==> config.mk <==
export PLATFORM = ihp-sg13g2
export DESIGN_NAME = keypad_scan_encoder
export DESIGN_NICKNAME = d
export VERILOG_FILES = /design/src/rtl/keypad_scan_encoder.sv
export SDC_FILE = /design/constraint.sdc
export NUM_CORES = 1
export LEC_CHECK = 0
export ABC_AREA = 1
export ABC_CLOCK_PERIOD_IN_PS = 1500
export BUFFER_PORTS_ARGS = -buffer_cell sg13g2_buf_2
export CORE_MARGIN = 20
export CORE_UTILIZATION = 55
export DETAILED_ROUTE_END_ITERATION = 12
export GPL_TIMING_DRIVEN = 0
export PLACE_DENSITY_LB_ADDON = 0.05
export SLEW_MARGIN = 5
export SYNTH_ARGS = -nofsm -noshare
export SYNTH_HDL_FRONTEND = slang
export SYNTH_SLANG_ARGS = --single-unit
==> constraint.sdc <==
create_clock -name Clock -period 1.5 [get_ports Clock]
set_input_delay 0.15 -clock Clock [delete_from_list [all_inputs] [get_ports Clock]]
set_output_delay 0.15 -clock Clock [all_outputs]
set_load 0.01 [all_outputs]
==> src/rtl/keypad_scan_encoder.sv <==
// rtl/keypad_scan_encoder.sv - 4x4 keypad row scanner with press/release debounce and key code strobe
// Define KEYPAD_PHONE_MAP_EN to emit telephone-layout codes instead of raw {row, col}.
module keypad_scan_encoder #(
  parameter int SCAN_DIV     = 1000,
  parameter int DEBOUNCE_LEN = 4
) (
  input  logic       Clock,
  input  logic       Reset,
  input  logic [3:0] Col,
  output logic [3:0] Row,
  output logic [3:0] KeyCode,
  output logic       KeyValid,
  output logic       KeyHeld
);

  localparam int TW = (SCAN_DIV > 1) ? $clog2(SCAN_DIV) : 1;

  typedef enum logic [1:0] {SCAN, PRESS_DB, REPORT, REL_DB} state_e;

  state_e        state_q, state_d;
  logic [3:0]    sync1_q, col_s_q;
  logic [TW-1:0] div_q, div_d;
  logic [1:0]    row_q, row_d;
  logic [1:0]    col_q, col_d;
  logic [3:0]    db_q, db_d;
  logic [3:0]    code_q, code_d;
  logic          held_q, held_d;
  logic          tick;
  logic          col_low;
  logic [1:0]    first_low;
  logic [3:0]    db_inc;

  function automatic logic [3:0] key_code(input logic [1:0] r, input logic [1:0] c);
`ifdef KEYPAD_PHONE_MAP_EN
    case ({r, c})
      4'h0:    key_code = 4'h1;
      4'h1:    key_code = 4'h2;
      4'h2:    key_code = 4'h3;
      4'h3:    key_code = 4'hA;
      4'h4:    key_code = 4'h4;
      4'h5:    key_code = 4'h5;
      4'h6:    key_code = 4'h6;
      4'h7:    key_code = 4'hB;
      4'h8:    key_code = 4'h7;
      4'h9:    key_code = 4'h8;
      4'hA:    key_code = 4'h9;
      4'hB:    key_code = 4'hC;
      4'hC:    key_code = 4'hE;
      4'hD:    key_code = 4'h0;
      4'hE:    key_code = 4'hF;
      default: key_code = 4'hD;
    endcase
`else
    key_code = {r, c};
`endif
  endfunction

  assign tick    = (div_q == TW'(SCAN_DIV - 1));
  assign col_low = ~col_s_q[col_q];
  assign db_inc  = db_q + 4'd1;

  always_comb begin
    first_low = 2'd0;
    for (int i = 3; i >= 0; i--) begin
      if (!col_s_q[i]) first_low = 2'(i);
    end
  end

  always_comb begin
    state_d = state_q;
    div_d   = tick ? '0 : div_q + TW'(1);
    row_d   = row_q;
    col_d   = col_q;
    db_d    = db_q;
    code_d  = code_q;
    held_d  = held_q;
    case (state_q)
      SCAN: begin
        if (tick) begin
          if (col_s_q != 4'hF) begin
            col_d   = first_low;
            db_d    = 4'd1;
            state_d = PRESS_DB;
          end else begin
            row_d = row_q + 2'd1;
          end
        end
      end
      PRESS_DB: begin
        if (tick) begin
          if (col_low) begin
            db_d = db_inc;
            // Code and held flag load on entry so they are visible alongside the strobe.
            if (db_inc == 4'(DEBOUNCE_LEN)) begin
              code_d  = key_code(row_q, col_q);
              held_d  = 1'b1;
              state_d = REPORT;
            end
          end else begin
            db_d    = 4'd0;
            state_d = SCAN;
          end
        end
      end
      REPORT: begin
        db_d    = 4'd0;
        state_d = REL_DB;
      end
      REL_DB: begin
        if (tick) begin
          if (!col_low) begin
            db_d = db_inc;
            if (db_inc == 4'(DEBOUNCE_LEN)) begin
              held_d  = 1'b0;
              db_d    = 4'd0;
              row_d   = row_q + 2'd1;
              state_d = SCAN;
            end
          end else begin
            db_d = 4'd0;
          end
        end
      end
      default: state_d = SCAN;
    endcase
  end

  always_ff @(posedge Clock) begin
    if (Reset) begin
      state_q <= SCAN;
      sync1_q <= 4'hF;
      col_s_q <= 4'hF;
      div_q   <= '0;
      row_q   <= 2'd0;
      col_q   <= 2'd0;
      db_q    <= 4'd0;
      code_q  <= 4'd0;
      held_q  <= 1'b0;
    end else begin
      state_q <= state_d;
      sync1_q <= Col;
      col_s_q <= sync1_q;
      div_q   <= div_d;
      row_q   <= row_d;
      col_q   <= col_d;
      db_q    <= db_d;
      code_q  <= code_d;
      held_q  <= held_d;
    end
  end

  assign Row      = ~(4'b0001 << row_q);
  assign KeyCode  = code_q;
  assign KeyValid = (state_q == REPORT);
  assign KeyHeld  = held_q;

endmodule

Word level (Yosys, flattened, before mapping)
Index checks and enable logic that the tools add are counted. Widths: inputs -> output; s select.

Reduce and logical (&&, ||, !) cells: 10. Shift operators: 1. Equal/unequal tests: 16. $add $sub $neg: 3. Multiplexer cells: 36. Bitwise gates (word level): 2. $lt $le $gt $ge: 1.

Operator list (number): $mux 2 (17); $mux 4 (7); $ne 2x2->1 const B (9); $pmux 4 s4 (1); $reduce_and 7->1 (2); $add 10x1->10 const B (1); $eq 10x10->1 const B (1); $pmux 2 s4 (1); $reduce_and 4->1 (2); $mux 1 (7); $reduce_and 6->1 (1); $add 4x1->4 const B (1); $eq 2x2->1 const B (2); $eq 4x3->1 const B (1); $ne 4x4->1 const B (1); $not 4->4 (1); $pmux 2 s2 (1); $reduce_bool 2->1 (2); $shl 1x2->4 const A (1); $lt 2x3->1 const B (1); $ne 3x3->1 const B (1); $reduce_and 3->1 (1); $add 2x1->2 const B (1); $bmux 1 s2 (1); other kinds (5) (5).

Logic and storage cells: 78. Bits of input ports: 6. Register bits after elaboration: 33. Output and inout port bits: 10.

Logic depth before layout (Yosys ltp)
Gate-level depths: netlist of the first run.

Word-level depth: 6. Mapped depth: 10.

Worst setup path after synthesis of the first run
No wires, ideal clock.

Kind: flip-flop to flip-flop. Start: register div_q[0]. End: register db_q[3]. Setup time: 121 ps. Arrival: 902 ps. Buffers on the path: 0. Slack: 477 ps. Stages on the path, launching flop included: 10. Required time: 1379 ps. Clock period less this slack: 1023 ps. Cells stage by stage: dfrbpq_1 nand3_1 nor2_2 nand2_2 a21oi_2 inv_2 nor2_2 nand2_2 xor2_1 nor2_1.

Word-level cells in the longest chain between the ends: 3.

RTL lines: from (decl) (RTL line 22) `logic [TW-1:0] div_q, div_d;`; from (signal assigned) (RTL line 143) `div_q <= div_d;`; $eq 10x10->1 (*) (RTL line 58) `assign tick = (div_q == TW'(SCAN_DIV - 1));`; $ne 2x2->1 (no line); $reduce_and 4->1 (no line) (*); to (signal assigned) (RTL line 136) `db_q <= 4'd0;`; to (signal assigned) (RTL line 146) `db_q <= db_d;`; to (decl) (RTL line 25) `logic [3:0] db_q, db_d;`.

Every way passes the cells marked *; elsewhere a longest branch is shown, timed or not. A chain may end at the register's enable or synchronous reset.

Worst setup path after layout of the first run
Ends and elaborated chain as after synthesis.

==> impl_metrics.toml, run 1 <==
[outcome]
status = "finished clean"

[power]
p_leak_nw = 106
power_per_cell_area_mw_per_mm2 = 493
p_total_mw = 1.68
max-vdd-ir-drop_v = 0.00639

[synthesis]
yosysUniqueCellTypes = 21
netlist_instances = 185
yosysWarnings = 1
avgSynthCellArea_um2 = 15.4
yosysSeqAreaShare = 0.568
synthXorXnorAreaFrac = 0.0153
synth_common_cells = "dfrbpq_1, nand2_1, inv_1"
syn-cell-area_mm2 = 0.00285
synth_flop_cell = "dfrbpq_1"
synth_top_area_frac = 0.568
yosys.area_share.simple = 0.276
synth_compound_area_frac = 0.0834
synthMuxAreaShare = 0
synth_comb_area_leader = "simple AND/OR/NAND/NOR gates"
yosysTopAreaCell = "dfrbpq_1"
synth.most_common_cell = "dfrbpq_1"
ys_ff_latch = 33
synthTopCellsByArea = "dfrbpq_1, nand2_1, nor2_1"

[drt]
antenna_left = 0
num_vias = 1251
drcViolationCount = 0
route.metal4.wl_um = 80
wl_per_cell_um = 16.9
topRoutingLayerUsed = "Metal4"
metal2Wirelength_um = 2480
drt_iter0_markers = 63
wl_um = 4220
via_per_inst = 5.00
first_pass_iters = 4
wl_metal3_um = 1660

[clocking]
htree_levels = 3
cts_inserted_buffers = 9
clk_pin_slew_worst_paths_ns = 0.04
clkLatencyLatePin_ns = 0.22
postCtsSetupBuffers = 0
ctsHoldBuffers = 0
cts_resized = 0
clock_path_buffers = 2
cts_tree = "done"
root_buffer = "buf_4"
numClockSinks = 33

[sta]
fin_ws_ns = 0.292
rsz0062_at_grt = "false"
setup_viol = 0
fin_skew_ns = 0.00793
timing.final.crit_share = 0.805
final.min_clock_period_ns = 1.21
drv_fanout = 0
drv_slew = 0
slew_headroom = 0.924
timing.fmax_mhz = 828
tns_ns = 0
hold_viol = 0
tightest_slew_ns = 0.191

[die]
taps = 0
start_util = 0.585
coreArea_mm2 = 0.00487
dieArea_mm2 = 0.0125
placementRows = 18
dieWidth_um = 112
die_y_um = 112
pin_count = 16

[worst_setup_path]
end_kind = "flop"
r2r_start = "div_q[0]$_SDFF_PP0_"
crit_path_start_kind = "flop"
worstSetupPathType = "flop to flop"
arrival_ns = 1.30
cp_max_fo = 5
critPathRequiredTime_ns = 1.59
worstSetupStartpoint = "div_q[0]$_SDFF_PP0_"

[place]
io_buffers = 15
dp.cells = 234
post-place-ws_ns = 0.294
dp_hpwl_um = 3270
gp_congestion = 0.490

[finish]
num_antenna_cells = 0
num-nets-final = 251
fin_util = 0.699
fin_cells = 250
fillCellCount = 243
area_growth_syn_to_layout_pct = 19.4
drive_gt1_frac = 0.132

[global_routing]
globalRouteOverflowTotal = 0
grt_pass1_wl_um = 7330
grt_antenna_before_repair = 0
grt_max_degree = 9
grt_pass1_vias = 1268
gr-usage-all-layers = 0.0536

[worst_hold_path]
holdCritPathClass = "input port to flop"
min_from = "Col[3]"

[flow_run]
cap_violations = 0
sequential cells by signal (all words and copies together), names as in the netlist:
register	flops
div_q	10
KeyCode	4
col_s_q	4
db_q	4
sync1_q	4
col_q	2
row_q	2
state_q	2
KeyHeld	1
final timing paths:
| check | slack (ns) | cells after the start | endpoint |
|---|---|---|---|
| worst max register to register | 0.29 | 9 | db_q[3]$_SDFFE_PP0P_ |
| worst min-delay path | 0.09 | 2 | sync1_q[3]$_SDFF_PP1_ |
| worst min register to register | 0.27 | 1 | col_s_q[3]$_SDFF_PP1_ |
| worst max-delay path | 0.29 | 9 | db_q[3]$_SDFFE_PP0P_ |
logic make-up (layout without fill, tap and decap cells):
logic type             Yosys count  count (layout)
flip-flops                      33              33
buffers and inverters           28              61
XOR/XNOR                         3               3
AO/OA/AOI/OAI                   25              25
other                            1              33
AND/OR/NAND/NOR                 95              95
routing by layer:
layer / up-vias / track usage
Metal1: 702 / -
Metal2: 533 / 0.151
Metal3: 16 / 0.0736
Metal4: 0 / 0
Metal5: - / 0
worst max-delay path, stage by stage, from the launching register on:
cell,delay [ns]
dfrbpq_1,0.21
nand3_1,0.18
nor2_2,0.10
nand2_2,0.07
a21oi_2,0.14
inv_2,0.07
nor2_2,0.09
nand2_2,0.06
xor2_1,0.10
nor2_1,0.05
power by group:
| group | switching (mW) | internal [mW] | total [mW] |
|---|---|---|---|
| Combinational | 0.0276 | 0.0140 | 0.0416 |
| Sequential | 0.00522 | 1.18 | 1.19 |
| Clock | 0.212 | 0.233 | 0.445 |
| Total | 0.245 | 1.43 | 1.68 |
through the flow:
step / hold WS [ns] / area (µm²)
after global placement: 0.255 / 3220
after CTS: 0.0803 / 3400
after floorplan: 0.203 / 3080
final: 0.0898 / 3400
after detailed placement: 0.259 / 3230
after global routing: 0.0667 / 3400
cells in the final DEF (no fill, tap or decap), drive strengths merged:
| master | netlist | final |
|---|---|---|
| a21oi | 15 | 15 |
| nand2b | 10 | 10 |
| xor2 | 2 | 2 |
| a221oi | 1 | 1 |
| inv | 27 | 34 |
| nor2 | 26 | 26 |
| nor3 | 14 | 14 |
| xnor2 | 1 | 1 |
| nand3b | 1 | 1 |
| nand2 | 32 | 32 |
| o21ai | 9 | 9 |
| nand4 | 1 | 1 |
| dfrbpq | 33 | 33 |
| tiehi | 1 | 33 |
| nor2b | 4 | 4 |
| buf | 1 | 27 |
| nand3 | 7 | 7 |
layout make-up:
type                    count  area (µm²)  share of cell area
clock buffers               9         131              0.0384
tie cells                  33         240              0.0704
multi-input cells         123        1070               0.314
plain buffers               1        7.26             0.00213
repair buffers             17         151              0.0443
flip-flops and latches     33        1620               0.475
clock inverters             7        38.1              0.0112
inverters                  27         149              0.0438
Note: power is estimated with default switching activity, not from simulation.
==> inputs of run 2 (changes only) <==
--- a/config.mk
+++ b/config.mk
@@ -6,10 +6,10 @@
 export NUM_CORES = 1
 export LEC_CHECK = 0
 export ABC_AREA = 1
-export ABC_CLOCK_PERIOD_IN_PS = 1500
+export ABC_CLOCK_PERIOD_IN_PS = 1100
 export BUFFER_PORTS_ARGS = -buffer_cell sg13g2_buf_2
 export CORE_MARGIN = 20
-export CORE_UTILIZATION = 55
+export CORE_UTILIZATION = 52
 export DETAILED_ROUTE_END_ITERATION = 12
 export GPL_TIMING_DRIVEN = 0
 export PLACE_DENSITY_LB_ADDON = 0.05
==> constraint.sdc (replaced) <==
create_clock -name Clock -period 1.1 [get_ports Clock]
set_input_delay 0.11 -clock Clock [delete_from_list [all_inputs] [get_ports Clock]]
set_output_delay 0.11 -clock Clock [all_outputs]
set_load 0.01 [all_outputs]
==> run 2 against run 1 <==
Compared with the run above:
- the run now ends with negative setup slack unresolved
- combinational power grew 55%
- first-iteration DRC count shrank 17%
- global-route usage shrank 0.11 points
- critical path depth grew 1
- sequential cell count is the same
- clock power grew 39%
- worst hold slack lost 0.039 ns
- fmax grew 9.7%
- register-to-register slack lost 0.29 ns
- clock skew shrank 0.00091 ns
- final cell count grew 6.0%
- wire length grew 9.2%
- critical endpoint unchanged
- largest cell class unchanged
- highest routed layer unchanged
==> impl_metrics.toml, run 2 (synthesized netlist as in run 1, its figures left out) <==
[outcome]
status = "finished, violations left"
violations = "negative setup slack"

[sta]
fin_ws_ns = -0.00123
drv_fanout = 0
setup_viol = 3
hold_viol = 0
timing.fmax_mhz = 908
tightest_slew_ns = 0.189
tns_ns = -0.00232
rsz0062_at_grt = "true"
fin_skew_ns = 0.00701
final.min_clock_period_ns = 1.10
slew_headroom = 0.924
drv_slew = 0
timing.final.crit_share = 1.00

[die]
dieArea_mm2 = 0.0130
coreArea_mm2 = 0.00500
die_y_um = 114
start_util = 0.570
placementRows = 18
taps = 0
dieWidth_um = 114
pin_count = 16

[place]
dp_hpwl_um = 3270
io_buffers = 15
post-place-ws_ns = -0.0795
gp_congestion = 0.482

[global_routing]
grt_pass1_wl_um = 7370
grt_antenna_before_repair = 0
globalRouteOverflowTotal = 0
gr-usage-all-layers = 0.0525
grt_pass1_vias = 1320
grt_max_degree = 9

[drt]
drt_iter0_markers = 52
wl_um = 4610
first_pass_iters = 4
antenna_left = 0
num_vias = 1350
via_per_inst = 5.09
drcViolationCount = 0
wl_per_cell_um = 17.4

[clocking]
htree_levels = 3
clkLatencyLatePin_ns = 0.22
root_buffer = "buf_4"
cts_inserted_buffers = 9
numClockSinks = 33
cts_tree = "done"
clock_path_buffers = 2
clk_pin_slew_worst_paths_ns = 0.04

[worst_hold_path]
min_to = "sync1_q[0]$_SDFF_PP1_"
min_from = "Col[0]"
hold_depth = 2
holdCritPathClass = "input port to flop"

[finish]
num-nets-final = 266
area_growth_syn_to_layout_pct = 27.1
largest_reg_flops = 10
fillCellCount = 226
final_cell_mix = "tiehi, inv_1, dfrbpq_1"
max_flop_register = "div_q"
final_common_cell = "tiehi"
num_antenna_cells = 0
drive_gt1_frac = 0.242

[flow_run]
cap_violations = 0

[worst_setup_path]
worstSetupPathType = "flop to flop"
end_kind = "flop"
r2r_slack_ns = -0.001
r2r-end = "db_q[3]$_SDFFE_PP0P_"
rr_worst_depth = 10
arrival_ns = 1.20
crit_path_start_kind = "flop"
critPathRequiredTime_ns = 1.20
cp_max_fo = 4
r2r_start = "div_q[2]$_SDFF_PP0_"

[power]
max-vdd-ir-drop_v = 0.00463
p_leak_nw = 105
power_per_cell_area_mw_per_mm2 = 638
[run 2: changes by cell type in the layout (fill, tap and decap cells not counted), sizes merged]
cell  before  now
buf       27   42
[run 2: how the worst max path moves through the flow]
stage / start / end / slack, ns / cells after the start
6_report: div_q[2]$_SDFF_PP0_ / db_q[3]$_SDFFE_PP0P_ / -0.001 / 10
3_3_place_gp: div_q[0]$_SDFF_PP0_ / db_q[3]$_SDFFE_PP0P_ / -0.03 / 9
4_1_cts: div_q[3]$_SDFF_PP0_ / row_q[1]$_SDFFE_PP0P_ / -0.005 / 9
2_1_floorplan: div_q[0]$_SDFF_PP0_ / db_q[3]$_SDFFE_PP0P_ / 0.08 / 9
5_1_grt: div_q[2]$_SDFF_PP0_ / state_q[1]$_SDFFE_PP0P_ / -0.10 / 9
3_5_place_dp: div_q[0]$_SDFF_PP0_ / row_q[1]$_SDFFE_PP0P_ / -0.08 / 8
[run 2: final cells by class]
class | count | area (µm²) | share of cell area
Buffer | 1 | 7.26 | 0.00200
Timing Repair Buffer | 32 | 278 | 0.0767
Multi-Input combinational cell | 123 | 1150 | 0.317
Clock inverter | 7 | 38.1 | 0.0105
Tie cell | 33 | 240 | 0.0661
Inverter | 27 | 154 | 0.0426
Sequential cell | 33 | 1630 | 0.449
Clock buffer | 9 | 131 | 0.0361
[run 2: timing repair]
action,CTS,global route
gates resized for setup,6,23
pin swaps,6,11
setup buffers,13,5
gates cloned,0,0
setup endpoints to repair,14,23
hold buffers,0,0
[run 2: critical path, cell delays in order (launching register included)]
cell and delay [ns]:
dfrbpq_1 0.19, nand3_1 0.09, buf_4 0.10, nor2_2 0.05, nand2_2 0.07, a21oi_2 0.12, inv_2 0.06, nor2_2 0.09
nand2_2 0.06, xor2_1 0.10, nor2_1 0.05
[run 2: report_power, final]
part	switching, mW	internal (mW)	total [mW]
Combinational	0.0422	0.0224	0.0646
Clock	0.302	0.319	0.620
Sequential	0.00636	1.62	1.62
Total	0.350	1.96	2.31
[run 2: stage by stage]
step / instances / power (mW) / hold WS [ns] / cell area, µm² / utilization
floorplan: 217 / 1.68 / 0.163 / 3080 / -
global placement: 232 / 1.69 / 0.253 / 3220 / 0.644
detailed placement: 234 / 1.70 / 0.257 / 3230 / 0.647
CTS: 263 / 2.32 / 0.0418 / 3530 / 0.706
global route: 265 / 2.39 / 0.0340 / 3620 / 0.725
finish: 265 / 2.31 / 0.0510 / 3620 / 0.725
[run 2: metal layers]
metal,GRT usage,wire (µm),vias to the layer above
Metal4,0.00113,224,0
Metal2,0.144,2590,560
Metal5,0,0,-
Metal3,0.0744,1790,55
Metal1,-,-,735
==> inputs of run 3 (changes only) <==
--- a/config.mk
+++ b/config.mk
@@ -10,6 +10,7 @@
 export BUFFER_PORTS_ARGS = -buffer_cell sg13g2_buf_2
 export CORE_MARGIN = 20
 export CORE_UTILIZATION = 52
+export CTS_CLUSTER_SIZE = 4
 export DETAILED_ROUTE_END_ITERATION = 12
 export GPL_TIMING_DRIVEN = 0
 export PLACE_DENSITY_LB_ADDON = 0.05
==> constraint.sdc (replaced) <==
create_clock -name Clock -period 1.1 [get_ports Clock]
set_input_delay 0.11 -clock Clock [delete_from_list [all_inputs] [get_ports Clock]]
set_output_delay 0.11 -clock Clock [all_outputs]
set_load 0.05 [all_outputs]
==> run 3 against run 2 <==
Compared with the run above:
- the run still ends with negative setup slack unresolved
- worst hold slack better by 0.0012 ns
- global-route usage is 0.15 points higher
- critical path type unchanged
- final area is 3.0% higher
- clock skew is 0.0018 ns lower
- wire length is 8.1% higher
==> impl_metrics.toml, run 3 (synthesized netlist as in run 1, its figures left out) <==
[die]
dieArea_mm2 = 0.0130
dieWidth_um = 114
taps = 0
pin_count = 16
placementRows = 18
coreArea_mm2 = 0.00500
die_y_um = 114
start_util = 0.570

[finish]
fin_util = 0.747
largest_reg_flops = 10
drive_gt1_frac = 0.240
max_flop_register = "div_q"
final_cell_mix = "tiehi, inv_1, dfrbpq_1"
final_common_cell = "tiehi"
area_growth_syn_to_layout_pct = 31.0
num_antenna_cells = 0
num-nets-final = 280

[worst_setup_path]
worstSetupPathType = "flop to flop"
worstSetupStartpoint = "div_q[2]$_SDFF_PP0_"
arrival_ns = 1.21
critPathRequiredTime_ns = 1.20
cp_max_fo = 3
r2r_start = "div_q[2]$_SDFF_PP0_"
end_kind = "flop"
crit_path_start_kind = "flop"
rr_worst_depth = 10
r2r_slack_ns = -0.01
crit_end = "state_q[0]$_SDFFE_PP0P_"
r2r-end = "state_q[0]$_SDFFE_PP0P_"

[global_routing]
grt_antenna_before_repair = 0
grt_pass1_wl_um = 7580
gr-usage-all-layers = 0.0540
grt_pass1_vias = 1327
globalRouteOverflowTotal = 0
grt_max_degree = 9

[drt]
via_per_inst = 5.18
first_pass_iters = 4
wl_um = 4980
wl_per_cell_um = 17.8
drcViolationCount = 0
drt_iter0_markers = 97
num_vias = 1446
antenna_left = 0

[power]
max-vdd-ir-drop_v = 0.00896
power_per_cell_area_mw_per_mm2 = 619
p_leak_nw = 99.4

[sta]
fin_ws_ns = -0.0121
hold_viol = 0
rsz0062_at_grt = "true"
slew_headroom = 0.932
drv_fanout = 0
fin_skew_ns = 0.00523
setup_viol = 4
timing.fmax_mhz = 899
tightest_slew_ns = 0.171
drv_slew = 0
final.min_clock_period_ns = 1.11
timing.final.crit_share = 1.01
fin_hold_ws_ns = 0.0523

[place]
io_buffers = 15
gp_congestion = 0.471
dp_hpwl_um = 3300

[clocking]
clk_pin_slew_worst_paths_ns = 0.04
ctsHoldBuffers = 0
clock_path_buffers = 2
clkLatencyLatePin_ns = 0.22
cts_inserted_buffers = 9
numClockSinks = 33
htree_levels = 3
root_buffer = "buf_4"
cts_tree = "done"

[flow_run]
cap_violations = 0

[worst_hold_path]
holdCritPathClass = "input port to flop"

[outcome]
status = "finished, violations left"
violations = "negative setup slack"
==> run 3: metrics by stage <==
step / setup slack [ns] / instances / power, mW / area [µm²] / TNS, ns
floorplan: 0.0233 / 217 / 1.68 / 3080 / 0
detailed placement: -0.0739 / 234 / 1.70 / 3240 / -0.358
global route: -0.113 / 279 / 2.39 / 3730 / -1.13
finish: -0.0121 / 279 / 2.31 / 3730 / -0.0229
global placement: -0.0248 / 232 / 1.69 / 3220 / -0.0488
CTS: -0.0200 / 266 / 2.31 / 3540 / -0.0350
==> run 3: where the power goes <==
part           internal [mW]  total, mW  switching (mW)
registers               1.62       1.62         0.00676
clock network          0.318      0.614           0.296
logic                 0.0241     0.0686          0.0444
==> run 3: per-layer routing <==
layer	wire (µm)	vias up	global-route usage
Metal1	-	762	-
Metal2	2820	638	0.153
Metal3	1940	44	0.0730
Metal4	205	2	0
Metal5	12	-	0
==> run 3: area by class of cell <==
cell class / count / area [µm²]
plain buffers: 1 / 7.26
clock buffers: 9 / 131
clock inverters: 7 / 38.1
fillers: 222 / 1270
inverters: 27 / 154
multi-input cells: 123 / 1160
flip-flops and latches: 33 / 1630
tie cells: 33 / 240
repair buffers: 46 / 377
==> run 3: worst min path at each step <==
stage	startpoint	end	slack, ns	cells past startpoint
after floorplan	Reset	KeyHeld$_SDFFE_PP0P_	0.16	1
after global placement	sync1_q[0]$_SDFF_PP1_	col_s_q[0]$_SDFF_PP1_	0.25	1
after detailed placement	sync1_q[1]$_SDFF_PP1_	col_s_q[1]$_SDFF_PP1_	0.26	1
after CTS	Col[2]	sync1_q[2]$_SDFF_PP1_	0.04	2
after global routing	Col[2]	sync1_q[2]$_SDFF_PP1_	0.03	2
final	Col[2]	sync1_q[2]$_SDFF_PP1_	0.05	2
==> run 3: timing repair <==
action | 4_1_cts | 5_1_grt
setup buffers | 16 | 15
gates resized for setup | 6 | 23
gates cloned | 0 | 0
pin swaps | 9 | 10
endpoints found under the setup margin | 13 | 19
==> run 3: critical path: stages, from the launching register on <==
cell and delay, ns:
dfrbpq_2 0.19, nand3_1 0.09, buf_4 0.10, nor2_2 0.05, nand2_2 0.08, a21oi_2 0.10
buf_1 0.09, buf_2 0.09, buf_1 0.08, o21ai_1 0.05, a21oi_1 0.06
